### src/rtl/adder_result_fifo.sv
// Capture FIFO behind the fixed-latency wide adder: tags issued operands, stores the
// matching sum/cout, and returns credit. Optional carry statistics: ADDER_RESULT_FIFO_CARRY_STATS_EN.
module adder_result_fifo #(
    parameter int W     = 128,
    parameter int DEPTH = 4,
    parameter int LAT   = 2
) (
    input  logic                         clk,
    input  logic                         rst_n,
    input  logic                         in_valid,
    output logic                         in_ready,
    input  logic [W-1:0]                 sum,
    input  logic                         cout,
    output logic                         out_valid,
    input  logic                         out_ready,
    output logic [W-1:0]                 out_sum,
    output logic                         out_cout,
    output logic [$clog2(DEPTH+1)-1:0]   count,
    output logic                         overflow
`ifdef ADDER_RESULT_FIFO_CARRY_STATS_EN
    ,
    output logic [15:0]                  carry_count
`endif
);

    localparam int CW = $clog2(DEPTH + 1);
    localparam int PW = $clog2(DEPTH);
    localparam int IW = $clog2(LAT + 1);
    localparam int SW = CW + IW;

    logic [LAT-1:0] vpipe_q, vpipe_d;
    logic [W:0]     mem_q [DEPTH];
    logic [PW-1:0]  wr_ptr_q, rd_ptr_q;
    logic [CW-1:0]  count_q, count_d;
    logic [W:0]     last_q;
    logic           overflow_q;

    logic           arrive, full, pop, push, drop;
    logic [IW-1:0]  inflight;
    logic [SW-1:0]  occupancy;
    logic [W:0]     head;

    always_comb begin
        vpipe_d    = '0;
        vpipe_d[0] = in_valid;
        for (int i = 1; i < LAT; i++) begin
            vpipe_d[i] = vpipe_q[i-1];
        end
    end

    // Every tag still in the adder already owns a slot, so credit counts them too.
    always_comb begin
        inflight = '0;
        for (int i = 0; i < LAT; i++) begin
            inflight = inflight + IW'(vpipe_q[i]);
        end
    end

    assign occupancy = SW'(count_q) + SW'(inflight);
    assign in_ready  = occupancy < SW'(DEPTH);

    assign arrive  = vpipe_q[LAT-1];
    assign full    = (count_q == CW'(DEPTH));
    assign pop     = (count_q != '0) && out_ready;
    assign push    = arrive && (!full || pop);
    assign drop    = arrive && full && !pop;
    assign count_d = count_q + CW'(push) - CW'(pop);

    always_ff @(posedge clk or negedge rst_n) begin
        if (!rst_n) begin
            vpipe_q    <= '0;
            wr_ptr_q   <= '0;
            rd_ptr_q   <= '0;
            count_q    <= '0;
            last_q     <= '0;
            overflow_q <= 1'b0;
        end else begin
            vpipe_q <= vpipe_d;
            count_q <= count_d;
            if (push) begin
                wr_ptr_q <= wr_ptr_q + PW'(1);
            end
            if (pop) begin
                last_q   <= mem_q[rd_ptr_q];
                rd_ptr_q <= rd_ptr_q + PW'(1);
            end
            if (drop) begin
                overflow_q <= 1'b1;
            end
        end
    end

    // Storage needs no reset: it is only observed through count-qualified reads.
    always_ff @(posedge clk) begin
        if (push) begin
            mem_q[wr_ptr_q] <= {cout, sum};
        end
    end

    assign head      = mem_q[rd_ptr_q];
    assign out_valid = (count_q != '0);
    assign out_sum   = out_valid ? head[W-1:0] : last_q[W-1:0];
    assign out_cout  = out_valid ? head[W]     : last_q[W];
    assign count     = count_q;
    assign overflow  = overflow_q;

`ifdef ADDER_RESULT_FIFO_CARRY_STATS_EN
    logic [15:0] carry_q;

    always_ff @(posedge clk or negedge rst_n) begin
        if (!rst_n) begin
            carry_q <= '0;
        end else if (push && cout && (carry_q != 16'hFFFF)) begin
            carry_q <= carry_q + 16'd1;
        end
    end

    assign carry_count = carry_q;
`endif

endmodule

### config.mk
export PLATFORM = ihp-sg13g2
export DESIGN_NAME = adder_result_fifo
export DESIGN_NICKNAME = d
export VERILOG_FILES = /design/src/rtl/adder_result_fifo.sv
export SDC_FILE = /design/constraint.sdc
export NUM_CORES = 1
export LEC_CHECK = 0
export BUFFER_PORTS_ARGS = -buffer_cell sg13g2_buf_2
export CAP_MARGIN = 10
export CORE_MARGIN = 20
export CORE_UTILIZATION = 45
export CTS_BUF_LIST = sg13g2_buf_4
export CTS_CLUSTER_DIAMETER = 100
export DETAILED_ROUTE_END_ITERATION = 10
export SLEW_MARGIN = 30
export SYNTH_ARGS = -nofsm -noshare
export SYNTH_HDL_FRONTEND = slang
export SYNTH_SLANG_ARGS = --single-unit
### constraint.sdc
create_clock -name clk -period 1.6 [get_ports clk]
set_clock_uncertainty 0.15 [all_clocks]
set_input_delay 0.24 -clock clk [delete_from_list [all_inputs] [get_ports clk]]
set_output_delay 0.24 -clock clk [all_outputs]
set_load 0.05 [all_outputs]
# --- Word-level counts from Yosys, hierarchy flattened ---
# Memories as Yosys holds them, arrays and structs flattened.
# Index checks and enable logic that the tools add are counted.
op_classes:
  n_addsub: 6
  n_lt_le_gt_ge: 1
  n_eq_ne: 1
  n_mux: 4
  n_reduce_logical: 8
ops:
  columns: ["op", "n"]
  rows:
  - ["$mux 128", 1]
  - ["$add 2x1->2 const B", 2]
  - ["$add 3x2->4", 1]
  - ["$logic_and 1x1->1", 4]
  - ["$lt 4x3->1 const B", 1]
  - ["$add 3x1->3", 1]
  - ["$eq 3x3->1 const B", 1]
  - ["$mux 1", 3]
  - ["$reduce_bool 3->1", 1]
  - ["$sub 3x1->3", 1]
  - ["$add 1x1->2", 1]
  - ["$logic_not 1->1", 2]
  - ["$logic_or 1x1->1", 1]
word_totals:
  ff_bits: 139
  ram_bits: 516
  in_bits: 133
  word_cells: 27
  memories: 1
mem_list:
  columns: ["memory", "words", "width", "rd", "rd_clocked_by_memory_dff", "write_ports", "line_no", "text"]
  rows:
  - ["mem_q", 4, 129, 1, 0, 1, "32", "logic [W:0] mem_q [DEPTH];"]

# --- Logic depth before layout (Yosys ltp) ---
# Gate-level depths: netlist of the first run.
depth:
  ltp_word: 6
  depth_mapped: 9
  depth_no_buf: 4

# --- Worst setup path after synthesis of the first run ---
# No wires, ideal clock.
synth_timing:
  kind: "reg2out"
  from: "reg count_q[1] (netlist: count[1])"
  to: "out out_sum[118]"
  t_arrival_ps: 1318
  t_required_ps: 1210
  path_slack_ps: -108
  path_stages_with_launch: 6
  cell_sequence: "dfrbpq_1 -> buf_8 -> or3_1 -> buf_4 -> buf_1 -> mux2_1"
synth_between:
  elab_chain_cells: 2
synth_lines:
  columns: ["element", "line_no", "text"]
  rows:
  - ["start: declaration", "34", "logic [CW-1:0] count_q, count_d;"]
  - ["start signal: assignment", "79", "count_q <= count_d;"]
  - ["$reduce_bool 3->1", "101", "assign out_valid = (count_q != '0);"]
  - ["net out_valid", "14", "output logic out_valid,"]
  - ["$mux 128", "102", "assign out_sum = out_valid ? head[W-1:0] : last_q[W-1:0];"]
  - ["end: declaration", "16", "output logic [W-1:0] out_sum,"]
# The timed path passes the listed nets, and every way through them passes these cells.

# --- Final worst setup path of the first run ---
layout_timing:
  from: "reg rd_ptr_q[0]"
  to: "reg last_q[56], read port of mem_q"
layout_between:
  elab_chain_cells: 1
layout_lines:
  columns: ["element", "line_no", "text"]
  rows:
  - ["start: declaration", "33", "logic [PW-1:0] wr_ptr_q, rd_ptr_q;"]
  - ["start signal: assignment", "85", "rd_ptr_q <= rd_ptr_q + PW'(1);"]
  - ["$mem_v2 4x129", null, null]
  - ["end: declaration", "35", "logic [W:0] last_q;"]
# No other way between the ends.
# A chain may end at the register's enable or synchronous reset.

==> results.cfg, run 1 <==
[drt]
route.metal4.wl_um = 450
wl_metal3_mm = 45.5
drt-total-wl_mm = 101
ant_nets = 0
drt_iter0_drc = 603
firstDrtPassIters = 4
via_per_inst = 5.73
drcViolationCount = 0
metal2_length_mm = 54.7
wl_per_cell_um = 33.4
num_vias = 17252
top_layer = Metal5

[timing]
min_period_over_period = 1.30
maxSlewViolCount = 0
setup_viol = 132
hold_viol = 0
clock.fmax_ghz = 0.481
slew-limit-headroom = 0.899
drv_fanout = 1
rsz0062_at_grt = yes
hold_slack_ns = 0.0927
min_period_ns = 2.08
worstMarginPinSlew_ns = 0.253
layout_setup_ws_ns = -0.481
tns_ns = -40.87

[critical_path]
slowest_delay_ns = 0.23
timing.rr.start = rd_ptr_q[0]$_DFFE_PN0P_
ff2ff_path_depth = 19
slowest_stage = dfrbpq_2
crit_required_ns = 1.87
r2r_slack_ns = -0.48
worst_setup_path_end_kind = flip-flop
critPathLaunchType = flip-flop
worst-setup-path-type = reg -> reg
crit_chain = buf_16 -> buf_16 -> buf_16 -> mux4_1 -> buf_1 -> buf_1 -> buf_1 -> buf_1 -> buf_1 -> buf_1 -> buf_1 -> buf_1 -> buf_1 -> buf_1 -> buf_1 -> buf_1 -> buf_1 -> buf_1 -> mux2_1
rr_endpoint = last_q[56]$_DFFE_PN0P_
crit_top_cell = buf_1
crit_fanout = 8
cp.arrival_ns = 2.35

[synth]
synth_comb_area_leader = multiplexers
yosysWarnings = 1
synth_area_leaders = dfrbpq_1 59%, mux2_1 26%, mux4_1 9.0%
ys_seq_elements = 655
synth_area_leader_cell = dfrbpq_1
synth_mux_area_frac = 0.348
synth-simple-area-share = 0.00476
synth_compound_area_frac = 0.00166
synth_cells = 1729
ys_types = 28
ys_seq_area_frac = 0.588
syn_area_um2 = 54500
synth_xor_area_frac = 0.00133
synth_area_per_cell_um2 = 31.5
netlist.area_leader.share = 0.588

[outcome]
outcome = finished with violations
violations = max-fanout violations, negative setup slack

[cts]
cts.sinks = 655
worstSkewPairLatency_ns = 0.55
cts-root-buf = buf_4
h-tree-depth = 4
clkTransAtPathRegs_ns = 0.06
cts_buffer_depth = 3
numCtsBuffers = 100
cts_tree = done

[floorplanning]
rows = 91
placeableCoreArea_um2 = 120000
initial_core_util = 0.456
die_w_um = 388
taps = 0
die_area_um2 = 151000
dieHeight_um = 388
top_level_ports = 268

[layout]
layout.nets = 3130
layout_common_cells = 760 x mux2_1, 651 x dfrbpq_1, 516 x tiehi
drive_gt1_frac = 0.212
fillers = 5629
area_growth_pct = 28.3
layout_commonest_cell = mux2_1
fin_area_um2 = 70000
n_antenna_cell = 0
multi_input_area_um2 = 19400
final-seq-area_um2 = 32100

[global_route]
antenna_found_initial = 1
grt_pass1_wl_mm = 150
track_usage = 0.0858
grt_pass1_vias = 19755
grt_overflow_total = 0
grt_max_degree = 17

[min_path]
worstHoldPathType = reg -> reg
hp-start = vpipe_q[0]$_DFF_PN0_
min_to = vpipe_q[1]$_DFF_PN0_
hold_depth = 0

[placed_design]
port-buffer-count = 267
dp_hpwl_mm = 73.8
place_ws_ns = -0.0259
gp_congestion = 0.520
placed_cell_area_um2 = 61100

[flow_run]
maxCapViolations = 0
## routing by layer
layer,up-vias,track usage
Metal5,-,0
Metal4,2,0
Metal3,79,0.143
Metal2,8010,0.206
Metal1,9161,-
## cells in the mapped netlist (all sizes together)
library cell,count
a22oi,1
nand3,3
nor3,2
or3,2
nor2,3
buf,128
nor2b,3
nand2b,2
and4,4
nand2,5
o21ai,3
and2,1
xnor2,3
xor2,2
dfrbpq,655
nand4,1
mux4,129
mux2,774
a21o,2
inv,2
a21oi,3
tiehi,1
## timing repair
action,4_1_cts,5_1_grt
cloned,0,0
resized for setup,342,152
setup buffers,57,61
endpoints found under the setup margin,165,467
hold buffers,133,0
pin swaps,4,5
endpoints found under the hold margin,527,0
## flip-flops by register name (all words and copies together), names as in the netlist
signal,count
overflow,1
wr_ptr_q,2
last_q,129
rd_ptr_q,2
count,3
vpipe_q,2
mem_q,516
## layout make-up
type	count	share of cell area
timing repair buffer	779	0.186
clock inverter	3	0.000363
multi-input combinational	943	0.278
clock buffer	113	0.0234
tie	516	0.0535
sequential	655	0.459
inverter	2	0.000156
## kinds of logic (layout without fill, tap and decap cells)
| family | after synthesis | after routing |
|---|---|---|
| mux | 903 | 903 |
| flops | 655 | 655 |
| simple gates | 26 | 26 |
| compound gates | 9 | 9 |
| xor+xnor | 5 | 5 |
| buf+inv | 130 | 897 |
| other cells | 1 | 516 |
## worst max-delay path by stage
stage / from / end / slack [ns] / depth (start not counted)
floorplan: count[1]$_DFF_PN0_ / out_sum[100] / 0.03 / 6
detailed placement: count[1]$_DFF_PN0_ / last_q[56]$_DFFE_PN0P_ / -0.03 / 7
global placement: count[1]$_DFF_PN0_ / last_q[71]$_DFFE_PN0P_ / -0.04 / 7
CTS: rd_ptr_q[0]$_DFFE_PN0P_ / out_sum[116] / -0.47 / 6
global route: rd_ptr_q[0]$_DFFE_PN0P_ / out_sum[5] / -0.59 / 6
finish: rd_ptr_q[0]$_DFFE_PN0P_ / last_q[56]$_DFFE_PN0P_ / -0.48 / 19
## critical path, delay by kind of cell, from the launching register on
family                 cells  cell delay [ns]
buffers and inverters     17             1.25
muxes                      2             0.33
DFF                        1             0.23
## through the flow
stage               instances  utilization
finish                   3011        0.585
global route             3011        0.585
CTS                      2951        0.570
detailed placement       2645        0.511
global placement         2645        0.511
floorplan                2244            -
Power of run 1 is not shown: default switching activity piles up to over one toggle a cycle in this logic, so the estimate is an artifact.
==> inputs of run 2 (changes only) <==
- PLACE_DENSITY: default -> 0.65
- SETUP_SLACK_MARGIN: default -> 0.05
==> run 2 against run 1 <==
Against the previous run: the run still ends with max-fanout violations, negative setup slack unresolved; utilization increased by 3.3 points; routed wire length rose by 3.3%; register-to-register slack worse by 0.12 ns; critical path type unchanged; largest cell class unchanged; highest routed layer unchanged.
==> results.cfg, run 2 (synthesis gave the netlist of run 1 again) <==
[outcome]
outcome = finished with violations
violations = max-fanout violations, negative setup slack

[cts]
cts.sinks = 655
h-tree-depth = 4
cts_buffer_depth = 3
worstSkewPairLatency_ns = 0.55
clkTransAtPathRegs_ns = 0.06
cts-root-buf = buf_4
numCtsBuffers = 99
cts_tree = done

[timing]
worstMarginPinSlew_ns = 0.234
clock.fmax_ghz = 0.454
rsz0062_at_grt = yes
layout_setup_ws_ns = -0.600
hold_viol = 0
min_period_ns = 2.20
slew-limit-headroom = 0.907
setup_viol = 219
drv_fanout = 1
min_period_over_period = 1.38
maxSlewViolCount = 0

[critical_path]
crit_required_ns = 1.87
timing.rr.start = rd_ptr_q[0]$_DFFE_PN0P_
cp.arrival_ns = 2.47
crit_fanout = 8
slowest_stage = mux4_1
worst-setup-path-type = reg -> reg
crit_top_cell = buf_1
worst_setup_path_end_kind = flip-flop
rr_endpoint = last_q[0]$_DFFE_PN0P_
critPathLaunchType = flip-flop
slowest_delay_ns = 0.24
crit_chain = buf_16 -> buf_16 -> mux4_1 -> buf_1 -> buf_1 -> buf_1 -> buf_1 -> buf_1 -> buf_1 -> buf_1 -> buf_1 -> buf_1 -> buf_1 -> buf_1 -> buf_1 -> buf_1 -> buf_1 -> mux2_1
ff2ff_path_depth = 18
r2r_slack_ns = -0.60

[global_route]
grt_pass1_vias = 19818
grt_overflow_total = 0
antenna_found_initial = 2
grt_max_degree = 17
track_usage = 0.0870
grt_pass1_wl_mm = 152

[floorplanning]
placeableCoreArea_um2 = 120000
dieHeight_um = 388
initial_core_util = 0.456
top_level_ports = 268
taps = 0
rows = 91
die_w_um = 388
die_area_um2 = 151000

[layout]
n_antenna_cell = 0
area_growth_pct = 35.6
layout_commonest_cell = dfrbpq_1
largest_reg_flops = 516
fin_area_um2 = 73900
layout_common_cells = 650 x dfrbpq_1, 646 x mux2_1, 516 x tiehi
finalNonFillerCells = 3140
drive_gt1_frac = 0.245
fillers = 5341
layout.nets = 3260
regMostFlops = mem_q

[drt]
wl_per_cell_um = 33.1
via_per_inst = 5.65
drt_iter0_drc = 605
ant_nets = 0
drt-total-wl_mm = 104
firstDrtPassIters = 4
drcViolationCount = 0
num_vias = 17730

[placed_design]
gp_congestion = 0.513
placed_cell_area_um2 = 61500
dp_hpwl_mm = 73.8
port-buffer-count = 267
placed_cells = 2658

[min_path]
hold_depth = 3
worstHoldPathType = in -> reg
hp-start = sum[120]
min_to = mem_q[3][120]$_DFFE_PP_

[flow_run]
maxCapViolations = 0
## run 2: how the worst max path moves through the flow
stage / startpoint / end / slack [ns] / cells after the start
2_1_floorplan: count[1]$_DFF_PN0_ / out_sum[118] / 0.05 / 5
3_3_place_gp: out_ready / mem_q[2][19]$_DFFE_PP_ / 0.04 / 6
3_5_place_dp: out_ready / mem_q[2][22]$_DFFE_PP_ / 0.03 / 6
4_1_cts: rd_ptr_q[0]$_DFFE_PN0P_ / out_sum[89] / -0.48 / 6
5_1_grt: rd_ptr_q[0]$_DFFE_PN0P_ / last_q[0]$_DFFE_PN0P_ / -0.79 / 18
6_report: rd_ptr_q[0]$_DFFE_PN0P_ / last_q[0]$_DFFE_PN0P_ / -0.60 / 18
## run 2: layer usage
metal / routed length (um) / vias to the layer above / track usage
Metal1: - / 9436 / -
Metal3: 45800 / 90 / 0.144
Metal5: 34 / - / 0
Metal4: 654 / 4 / 0.000279
Metal2: 57500 / 8200 / 0.209
## run 2: critical path, delay by kind of cell (launching register included)
kind / cells / cell delay (ns)
flops: 1 / 0.22
mux: 2 / 0.33
buf+inv: 16 / 1.36
## run 2: metrics by stage
stage	TNS, ns	hold WS [ns]	worst slack [ns]	util
3_5_place_dp	0	0.134	0.0278	0.514
6_report	-45.32	0.122	-0.600	0.618
2_1_floorplan	0	0.0537	0.0478	-
3_3_place_gp	0	0.137	0.0419	0.514
4_1_cts	-53.96	0.0638	-0.475	0.579
5_1_grt	-96.33	0.00595	-0.792	0.618
## run 2: final cells by class
class	count	area [um2]	area share
tie cells	516	3740	0.0507
clock inverters	1	5.44	0.0000736
flip-flops and latches	655	32100	0.434
multi-input cells	943	19600	0.265
inverters	2	10.9	0.000147
repair buffers	910	16800	0.227
clock buffers	113	1640	0.0222
## run 2: timing repair
item | in CTS | in global routing
pin swaps | 8 | 3
resized for setup | 405 | 246
hold buffers | 133 | 0
setup endpoints to repair | 133 | 538
endpoints found under the hold margin | 523 | 0
setup buffers | 80 | 156
Power of run 2 is left out for the same reason.
